===== src/rtl/pipelined_csel_addsub.sv =====
// Pipelined carry-select adder/subtractor. Each stage handles one SEG-bit segment,
// computing it for both carry-ins and selecting with the carry registered by the previous stage.
module pipelined_csel_addsub #(
    parameter int WIDTH = 32,
    parameter int SEG   = 16
) (
    input  logic             clk,
    input  logic             rst_n,
    input  logic             in_valid,
    output logic             in_ready,
    input  logic [WIDTH-1:0] a,
    input  logic [WIDTH-1:0] b,
    input  logic             sub,
    input  logic             cin,
    output logic             out_valid,
    input  logic             out_ready,
    output logic [WIDTH-1:0] sum,
    output logic             cout,
    output logic             ovf,
    output logic             zero
);
    localparam int NSEG = WIDTH / SEG;

    // Handshake: a transfer happens on a rising edge where valid and ready are both 1.
    // The whole pipe shifts only when the result register is empty or being drained,
    // so in_ready depends on out_valid/out_ready alone, never on in_valid.
    logic adv;
    assign adv      = !out_valid || out_ready;
    assign in_ready = adv;

    // op_*[k] are the inputs of stage k; r_*[k] are the registers stage k loads.
    logic [WIDTH-1:0] op_a   [NSEG];
    logic [WIDTH-1:0] op_be  [NSEG];
    logic [WIDTH-1:0] op_res [NSEG];
    logic             op_c   [NSEG];
    logic             op_v   [NSEG];
    logic [WIDTH-1:0] r_a    [NSEG];
    logic [WIDTH-1:0] r_be   [NSEG];
    logic [WIDTH-1:0] r_res  [NSEG];
    logic             r_c    [NSEG];
    logic             r_v    [NSEG];

    // Subtraction is a + ~b + 1, so the borrow-in becomes an inverted carry-in.
    assign op_a[0]   = a;
    assign op_be[0]  = sub ? ~b : b;
    assign op_res[0] = '0;
    assign op_c[0]   = cin ^ sub;
    assign op_v[0]   = in_valid && adv;

    for (genvar k = 0; k < NSEG; k++) begin : g_stage
        logic [SEG:0]     s0;
        logic [SEG:0]     s1;
        logic [SEG-1:0]   sel_s;
        logic             sel_c;
        logic [WIDTH-1:0] nxt_res;

        if (k > 0) begin : g_link
            assign op_a[k]   = r_a[k-1];
            assign op_be[k]  = r_be[k-1];
            assign op_res[k] = r_res[k-1];
            assign op_c[k]   = r_c[k-1];
            assign op_v[k]   = r_v[k-1];
        end

        assign s0    = {1'b0, op_a[k][k*SEG +: SEG]} + {1'b0, op_be[k][k*SEG +: SEG]};
        assign s1    = {1'b0, op_a[k][k*SEG +: SEG]} + {1'b0, op_be[k][k*SEG +: SEG]} + (SEG+1)'(1);
        assign sel_s = op_c[k] ? s1[SEG-1:0] : s0[SEG-1:0];
        assign sel_c = op_c[k] ? s1[SEG] : s0[SEG];

        always_comb begin
            nxt_res                = op_res[k];
            nxt_res[k*SEG +: SEG]  = sel_s;
        end

        always_ff @(posedge clk or negedge rst_n) begin
            if (!rst_n) begin
                r_v[k]   <= 1'b0;
                r_c[k]   <= 1'b0;
                r_a[k]   <= '0;
                r_be[k]  <= '0;
                r_res[k] <= '0;
            end else if (adv) begin
                r_v[k]   <= op_v[k];
                r_c[k]   <= sel_c;
                r_a[k]   <= op_a[k];
                r_be[k]  <= op_be[k];
                r_res[k] <= nxt_res;
            end
        end

        if (k == NSEG - 1) begin : g_flags
            // Carry into the MSB is recovered as a ^ b ^ sum at that bit.
            always_ff @(posedge clk or negedge rst_n) begin
                if (!rst_n) begin
                    ovf  <= 1'b0;
                    zero <= 1'b0;
                end else if (adv) begin
                    ovf  <= op_a[k][WIDTH-1] ^ op_be[k][WIDTH-1] ^ sel_s[SEG-1] ^ sel_c;
                    zero <= (nxt_res == '0);
                end
            end
        end
    end

    assign out_valid = r_v[NSEG-1];
    assign sum       = r_res[NSEG-1];
    assign cout      = r_c[NSEG-1];

endmodule


===== config.mk =====
export PLATFORM = asap7
export DESIGN_NAME = pipelined_csel_addsub
export DESIGN_NICKNAME = d
export VERILOG_FILES = /design/src/rtl/pipelined_csel_addsub.sv
export SDC_FILE = /design/constraint.sdc
export NUM_CORES = 1
export LEC_CHECK = 0
export ABC_AREA = 0
export BUFFER_PORTS_ARGS = -buffer_cell BUFx2_ASAP7_75t_R
export CORE_MARGIN = 2
export CORE_UTILIZATION = 55
export CORNER = TC
export DETAILED_ROUTE_END_ITERATION = 12
export GPL_TIMING_DRIVEN = 1
export MAX_ROUTING_LAYER = M5
export PLACE_DENSITY = 0.88
export SETUP_SLACK_MARGIN = 10.0
export SLEW_MARGIN = 20
export SYNTH_ARGS = -nofsm -noshare
export SYNTH_HDL_FRONTEND = slang
export SYNTH_SLANG_ARGS = --single-unit

===== constraint.sdc =====
# times in ps, capacitances in fF
create_clock -name clk -period 885 [get_ports clk]
set_clock_uncertainty 10 [all_clocks]
set_input_delay 44.25 -clock clk [delete_from_list [all_inputs] [get_ports clk]]
set_output_delay 44.25 -clock clk [all_outputs]
set_load 0.5 [all_outputs]

==> flow_summary.json, run 1 <==
{
  "relSlewSlack_pct": 22.3,
  "async_flop_share_pct": 100,
  "seqPwrFrac_pct": 33.8,
  "worst_setup_path_start_kind": "primary input",
  "drive_above_1_share_pct": 41.5,
  "layout.core_utilization_pct": 64.0,
  "htree_levels": 3,
  "yosys.cell_types.count": 45,
  "final_common_cell": "BUFx2",
  "m4_usage_pct": 1.77,
  "cts_made_buffers": 9,
  "cap_viol_max_count": 0,
  "critPathLaunch": "sub",
  "areaGrowthSynthToFinish_pct": 13.6,
  "switching_power_uw": 192,
  "clkLatencyLatePin_ps": 66,
  "die_area_um2": 325,
  "reg2reg_from": "op_be[17]",
  "hold_start": "a[22]",
  "grt_use_m3_pct": 13.8,
  "rows": 51,
  "ys_warn_count": 1,
  "cts_setup_buffers": 0,
  "arrival_ps": 657,
  "drc": 0,
  "initialDrtViolationCount": 286,
  "cts_sinks": 86,
  "initial_utilization_pct": 56.3,
  "critPathKind": "in -> reg",
  "rsz0062_at_grt": "no",
  "fillers": 975,
  "wl_per_cell_um": 1.79,
  "dpl.hpwl_um": 1560,
  "detail_route.vias_per_cell": 6.82,
  "grt_busiest_layer": "M2",
  "clk_path_buf_depth": 2,
  "endpoint_kind": "flop",
  "status": "finished clean",
  "finalMaxSlewViolations": 0,
  "dp_cells": 1045,
  "grt_pass1_vias": 6835,
  "drt_pass1_iterations": 3,
  "postRouteAntennaNets": 0,
  "grt_max_degree": 79,
  "p_sw_share_pct": 37.2,
  "cts.clk_slew.worst_paths_ps": 28,
  "crit_required_ps": 921,
  "grt.total_usage_pct": 9.42,
  "dr_total_vias": 7406,
  "core_um2": 192,
  "fp.dieH_um": 18.0,
  "intPower_uw": 323,
  "grt-ovfl-total": 0,
  "syn_area_um2": 108,
  "routed_wl_um": 1940,
  "final_cell_mix": "BUFx2, AO21x1, DFFASRHQNx1, TIEHIx1, INVx1",
  "ys.flop_type": "DFFASRHQNx1",
  "seq_area_frac_synth_pct": 30.2,
  "clock.fmax_mhz": 1610,
  "period_needed_ps": 620,
  "seq_area_um2": 32.6,
  "cts_tree": "built",
  "pwr-share-comb_pct": 54.3,
  "finalNetCount": 1052,
  "synth_seq_cells": 86,
  "synthCells": 791,
  "fin_crit_sh_pct": 70.1,
  "die_w_um": 18.0,
  "multiInputGateArea_um2": 68.7,
  "syn_area_per_cell_um2": 0.137,
  "p_leak_nw": 79.3,
  "io_buffer_count": 106,
  "fin_cells": 1086,
  "use_m2_pct": 17.3,
  "powerDensity_mw_per_mm2": 4200,
  "io_pins": 107,
  "crit_path_max_fanout": 57,
  "clockPowerShare_pct": 11.9,
  "cts-root-buf": "BUFx4",
  "worst_slew_pin_slew_ps": 249,
  "timing.hold.worst.class": "in -> reg",
  "grt_pass1_wl_um": 3190,
  "diodes": 0,
  "ir_worst_vdd_mv": 1.46,
  "gp_congestion": 0.628,
  "setup_violations": 0,
  "tns_ps": 0,
  "report.final.hold_viol_count": 0
}
[kinds of logic (layout without fill, tap and decap cells)]
kind of cell / count (synthesis) / in the layout / synth area share [%]
fa+ha+maj: 17 / 17 / 2.20
flops: 86 / 86 / 30.2
xor+xnor: 120 / 120 / 17.9
other cells: 1 / 86 / 0.0405
compound gates: 215 / 215 / 23.0
simple gates: 237 / 237 / 20.6
buf+inv: 115 / 223 / 6.18
[stage by stage]
step	setup WS (ps)	hold slack [ps]	area [um2]	total power, mW
final	265	3.22	123	0.515
after global routing	242	0.0333	123	0.537
after CTS	273	0.808	122	0.517
after detailed placement	204	44.5	119	0.456
after global placement	208	43.8	119	0.452
after floorplan	320	13.1	112	0.408
[power groups by stage]
stage          Combinational [mW]  Sequential, mW  Clock, mW
2_1_floorplan               0.238           0.170          0
3_3_place_gp                0.276           0.176          0
3_5_place_dp                0.279           0.177          0
4_1_cts                     0.281           0.174     0.0622
5_1_grt                     0.295           0.176     0.0656
6_report                    0.280           0.174     0.0615
[Yosys cell counts (all sizes together), types with 10 or more instances]
| master | instances | area [um2] |
|---|---|---|
| AND2 | 33 | 2.89 |
| AND3 | 22 | 1.92 |
| AND4 | 10 | 1.02 |
| AO21 | 92 | 8.05 |
| AO221 | 11 | 1.62 |
| AOI21 | 13 | 1.52 |
| BUF | 43 | 3.47 |
| DFFASRHQN | 86 | 32.6 |
| INV | 72 | 3.21 |
| MAJ | 15 | 1.97 |
| NAND2 | 43 | 3.76 |
| NOR2 | 64 | 5.60 |
| NOR3 | 10 | 1.60 |
| OA21 | 36 | 3.67 |
| OA211 | 13 | 1.52 |
| OR2 | 19 | 1.66 |
| OR3 | 20 | 1.76 |
| XNOR2 | 70 | 11.3 |
| XOR2 | 50 | 8.03 |
[critical path, stage by stage]
cell,delay (ps)
BUFx2,24
BUFx3,76
INVx2,74
OA211x2,68
OAI21x1,27
AO32x1,49
XNOR2x2,44
OR5x1,46
OR5x1,60
OR5x1,65
NOR3x1,21
OA31x2,28
[repair_timing]
action,in CTS,in global routing
resized for setup,0,0
hold buffers,19,7
endpoints found under the hold margin,41,7
[flip-flops by register name, indices dropped and copies added, names as in the netlist]
register,count
out_valid,1
op_v,1
zero,1
g_stage.nxt_res,16
op_a,16
ovf,1
sum,32
op_c,1
cout,1
op_be,16
[routing by layer]
metal | up-vias | routed length [um]
M5 | 0 | 88
M6 | 0 | 0
M2 | 4020 | 755
M7 | - | 0
M4 | 63 | 193
M3 | 368 | 905
M1 | 2955 | -
[worst paths after layout]
check                      cells after the start                endpoint  slack [ps]
setup / recovery                              12  g_stage[1].nxt_res[15]         265
hold / removal                                 3                op_a[22]           3
setup reg to reg                              10                    cout         351
hold reg to reg                                1               out_valid          46
max in group asynchronous                      3                op_a[16]         786
min in group asynchronous                      3                op_a[27]          10
[area by class of cell]
class                      count  share of cell area, %
clock buffer                  12                  0.927
clock inverter                 3                  0.214
inverter                      72                   2.65
multi-input combinational    589                   56.0
sequential                    86                   26.6
tap                          102                   2.42
tie                           86                   3.07
timing repair buffer         136                   8.14
Power figures use the tool's default switching activity.
==> inputs of run 2 (changes only) <==
Settings changed: CORE_UTILIZATION 55 to 54, PLACE_DENSITY 0.88 to 0.9.
Clock period 885 ps to 540 ps, I/O delays scaled along.
==> run 2 against run 1 <==
Compared with the run above: worst setup slack lost 240 ps; worst hold slack lost 0.51 ps; cell count grew 3.8%.
==> flow_summary.json, run 2 (synthesis gave the netlist of run 1 again) <==
{
  "status": "finished clean",
  "p_leak_nw": 83.8,
  "cts_tree": "built",
  "fin_cells": 1127,
  "clock.fmax_mhz": 1950,
  "stdcell_area_um2": 126,
  "fin_crit_sh_pct": 95.0,
  "htree_levels": 3,
  "ir_worst_vdd_mv": 2.59,
  "tns_ps": 0,
  "io_pins": 107,
  "die_area_um2": 329,
  "grt_pass1_wl_um": 3270,
  "finalMaxSlewViolations": 0,
  "timing.hold.worst.class": "in -> reg",
  "rsz0062_at_grt": "no",
  "dpl.hpwl_um": 1550,
  "grt_max_degree": 133,
  "grt_pass1_vias": 7002,
  "cts_sinks": 86,
  "clk_path_buf_depth": 2,
  "routed_wl_um": 2040,
  "worst_slew_pin_slew_ps": 267,
  "die_w_um": 18.1,
  "diodes": 0,
  "drive_above_1_share_pct": 43.8,
  "io_buffer_count": 106,
  "whs_ps": 2.71,
  "fp.dieH_um": 18.1,
  "final_cell_mix": "BUFx2, AO21x1, DFFASRHQNx1, TIEHIx1, INVx1",
  "final_common_cell": "BUFx2",
  "setup_violations": 0,
  "critPathKind": "reg -> reg",
  "layout.core_utilization_pct": 65.4,
  "postRouteAntennaNets": 0,
  "dp_cells": 1051,
  "drc": 0,
  "initialDrtViolationCount": 185,
  "power_uw": 878,
  "endpoint_kind": "flop",
  "detail_route.vias_per_cell": 6.83,
  "drt_pass1_iterations": 4,
  "dp_slack_ps": 7.03,
  "rows": 51,
  "fin_ws_ps": 26.9,
  "postPlaceCellArea_um2": 120,
  "post_cts_resized": 0,
  "finalNetCount": 1092,
  "areaGrowthSynthToFinish_pct": 17.0,
  "crit_path_max_fanout": 6,
  "core_um2": 193,
  "cts-root-buf": "BUFx4",
  "arrival_ps": 547,
  "crit_required_ps": 574,
  "clkLatencyLatePin_ps": 66,
  "cts_made_buffers": 9,
  "grt.total_usage_pct": 9.67,
  "cap_viol_max_count": 0,
  "initial_utilization_pct": 55.9,
  "dr_total_vias": 7700,
  "cts.clk_slew.worst_paths_ps": 27,
  "worst_setup_path_start_kind": "flop",
  "grt-ovfl-total": 0,
  "largest_reg_flops": 32,
  "report.final.hold_viol_count": 0,
  "gp_congestion": 0.603,
  "period_needed_ps": 513,
  "wl_per_cell_um": 1.81,
  "relSlewSlack_pct": 16.4,
  "powerDensity_mw_per_mm2": 6940
}
run 2: cell count changes in the layout (fill, tap and decap cells not counted):
cell    change
BUFx10      +1
BUFx2      +28
BUFx3       +7
BUFx6f      +2
BUFx8       +3
INVx4       -1
INVx6       +1
run 2: worst paths after layout:
kind	startpoint	to	slack (ps)	depth (start not counted)
worst max-delay path	op_a[17]	cout	27	10
worst min register to register	cout	cout	46	1
worst min-delay path	a[29]	op_a[29]	3	4
worst max register to register	op_a[17]	cout	27	10
min in group asynchronous	rst_n	g_stage[1].nxt_res[7]	11	4
max in group asynchronous	rst_n	g_stage[1].nxt_res[13]	427	4
run 2: power by group:
part,switching (mW),internal (mW)
Sequential,0.0418,0.243
Clock,0.0649,0.0594
Combinational,0.214,0.255
Total,0.321,0.557
run 2: per-layer routing:
layer	routed length (um)	share of wire, %	vias up	track usage (%)
M3	967	47	408	14.6
M7	0	0	-	-
M1	-	-	3035	-
M5	97	4.8	0	2.69
M2	777	38	4187	17.0
M6	0	0	0	-
M4	197	9.7	70	1.90
run 2: worst max-delay path, stage by stage (launching register included):
cell and delay, ps:
DFFASRHQNx1 87, AOI211x1 39, OA211x2 46, OR4x1 37
OA211x2 41, OR3x2 36, OR5x1 60, OR4x1 53
OR2x2 36, AO22x1 31, AOI22x1 15
run 2: final cells by class:
cell class	instances	area [um2]
Multi-Input combinational cell	589	68.7
Fill cell	934	66.9
Sequential cell	86	32.6
Tie cell	86	3.76
Clock buffer	13	1.65
Timing Repair Buffer	176	13.2
Tap cell	102	2.97
Clock inverter	3	0.292
Inverter	72	3.25
run 2: what timing repair did:
action	in CTS	in global routing
endpoints found under the hold margin	84	5
setup buffers	0	3
setup endpoints to repair	0	1
hold buffers	52	5
==> inputs of run 3 (changes only) <==
Settings changed: ABC_AREA 0 to 1, CORE_UTILIZATION 54 to 53, PLACE_DENSITY 0.9 to 0.89.
==> run 3 against run 2 <==
Compared with the run above: synthesized cell count decreased by 7.5%; non-clock buffer count up 2; utilization grew 0.68 points; critical endpoint is now sum[31]; wire length decreased by 16%; fmax increased by 17%; count of clock-buffer cells in the layout is the same; sequential power barely moved; cell area shrank 7.0%; worst hold slack gained 1.0 ps; die area down 6.5%.
==> flow_summary.json, run 3 <==
{
  "io_pins": 107,
  "synth.largest_area_cell": "DFFASRHQNx1",
  "dpl.hpwl_um": 1380,
  "r2r_slack_ps": 101,
  "rows": 49,
  "seqPwrFrac_pct": 31.9,
  "grt_max_degree": 75,
  "htree_levels": 3,
  "period_needed_ps": 439,
  "crit_chain": "XOR2x2, INVx3, OAI21x1, NOR2x1, OAI21x1, NOR2x2, NAND2x2, NOR3x2, NAND3x2, NOR3x1, XOR2x2, AO21x1",
  "rsz0062_at_grt": "no",
  "dp_slack_ps": 44.8,
  "critPathSlowestCell": "DFFASRHQNx1",
  "ir_worst_vdd_mv": 2.30,
  "reg2reg_depth": 12,
  "drive_above_1_share_pct": 37.5,
  "crit_required_ps": 579,
  "fillers": 905,
  "clk_path_buf_depth": 2,
  "async_flop_share_pct": 100,
  "areaGrowthSynthToFinish_pct": 20.8,
  "synth_seq_cells": 86,
  "die_area_um2": 308,
  "postRouteAntennaNets": 0,
  "initialDrtViolationCount": 175,
  "report.final.hold_viol_count": 0,
  "relSlewSlack_pct": 21.2,
  "critPathKind": "reg -> reg",
  "cts_setup_buffers": 0,
  "ctsHoldBuffers": 56,
  "crit_path_max_fanout": 5,
  "cts.clk_slew.worst_paths_ps": 26,
  "cts-root-buf": "BUFx4",
  "grt_pass1_vias": 6174,
  "diodes": 0,
  "largest_reg_flops": 32,
  "drt_pass1_iterations": 3,
  "seq_area_frac_synth_pct": 33.5,
  "grt.total_usage_pct": 9.07,
  "yosysTopAreaCellShare_pct": 33.5,
  "wl_per_cell_um": 1.59,
  "final_common_cell": "BUFx2",
  "grt_pass1_wl_um": 2830,
  "fin_cells": 1087,
  "syn_area_per_cell_um2": 0.133,
  "powerDensity_mw_per_mm2": 7610,
  "gp_congestion": 0.582,
  "ys_warn_count": 1,
  "clockPowerShare_pct": 14.2,
  "yosys.cell_types.count": 31,
  "power_uw": 894,
  "fin_ws_ps": 101,
  "finalNetCount": 1056,
  "post_cts_resized": 0,
  "switching_power_uw": 348,
  "timing.hold.worst.class": "in -> reg",
  "hold_start": "a[17]",
  "p_sw_share_pct": 39.0,
  "die_w_um": 17.5,
  "r2r-end": "sum[31]",
  "yosys-top-cells-count": "NOR2x1, INVx1, AO21x1",
  "core_um2": 178,
  "syn_area_um2": 97.3,
  "endpoint": "sum[31]",
  "critPathLaunch": "op_a[18]",
  "tns_ps": 0,
  "dp_cells": 1003,
  "yosysMostFrequentCell": "NOR2x1",
  "fin_crit_sh_pct": 81.2,
  "final_cell_mix": "BUFx2, NOR2x1, INVx1",
  "reg2reg_from": "op_a[18]",
  "clock.fmax_mhz": 2280,
  "detail_route.vias_per_cell": 5.99,
  "setup_violations": 0,
  "dr_total_vias": 6515,
  "whs_path_depth": 4,
  "p_leak_nw": 77.3,
  "fp.dieH_um": 17.5,
  "endpoint_kind": "flop",
  "slowest_delay_ps": 82,
  "drc": 0,
  "arrival_ps": 477,
  "synthTopCellsByArea": "DFFASRHQNx1, XOR2x2, NOR2x1, AO21x1, NAND2x1",
  "cap_viol_max_count": 0,
  "clkLatencyLatePin_ps": 66,
  "worst_setup_path_start_kind": "flop",
  "ys.flop_type": "DFFASRHQNx1",
  "status": "finished clean",
  "cts_sinks": 86,
  "worst_slew_pin_slew_ps": 252,
  "finalMaxSlewViolations": 0,
  "grt-ovfl-total": 0,
  "io_buffer_count": 106,
  "routed_wl_um": 1720,
  "initial_utilization_pct": 54.7,
  "synthCells": 732,
  "pwr-share-comb_pct": 53.9,
  "cts_made_buffers": 9,
  "intPower_uw": 546,
  "cts_tree": "built"
}
## run 3: per-layer routing
layer | GRT usage (%) | wire length, um | up-vias
M1 | - | - | 2681
M2 | 16.4 | 682 | 3452
M3 | 13.0 | 796 | 310
M4 | 2.28 | 158 | 72
M5 | 2.48 | 85 | 0
M6 | - | 0 | 0
M7 | - | 0 | -
## run 3: worst min-delay path by stage
stage,to
6_report,op_a[17]
2_1_floorplan,cout
5_1_grt,op_a[24]
3_3_place_gp,op_a[30]
4_1_cts,op_a[29]
3_5_place_dp,op_a[30]
## run 3: metrics by stage
step / util, % / cell area, um2 / hold slack, ps
2_1_floorplan: - / 101 / -4.16
3_3_place_gp: 61.9 / 110 / 41.5
3_5_place_dp: 61.9 / 110 / 41.9
4_1_cts: 65.3 / 116 / 0.588
5_1_grt: 66.1 / 118 / -0.498
6_report: 66.1 / 118 / 3.74
## run 3: critical path, delay by kind of cell, from the launching register on
kind / cells / cell delay [ps]
buffers and inverters: 1 / 14
AND/OR/NAND/NOR: 6 / 146
AO/OA/AOI/OAI: 3 / 69
XOR/XNOR: 2 / 97
flip-flops: 1 / 82
## run 3: power groups by stage
stage / clock network [mW] / registers (mW) / logic [mW]
after floorplan: 0 / 0.285 / 0.397
after global placement: 0 / 0.289 / 0.469
after detailed placement: 0 / 0.291 / 0.476
after CTS: 0.127 / 0.286 / 0.484
after global routing: 0.133 / 0.289 / 0.510
final: 0.127 / 0.286 / 0.482
## run 3: kinds of logic after synthesis
group | count (synthesis) | synth area share (%)
buffers and inverters | 117 | 6.22
AO/OA/AOI/OAI | 169 | 17.5
AND/OR/NAND/NOR | 248 | 24.3
XOR/XNOR | 109 | 18.1
adder cells (fa/ha/maj) | 2 | 0.420
other | 1 | 0.0450
flip-flops | 86 | 33.5
## run 3: layout make-up
type	instances	area, um2	share of cell area (%)
flip-flops and latches	86	32.6	27.7
tie cells	86	3.76	3.20
inverters	95	4.21	3.59
multi-input cells	528	58.6	49.9
well taps	98	2.86	2.43
repair buffers	178	13.5	11.5
clock inverters	3	0.277	0.236
clock buffers	13	1.68	1.43
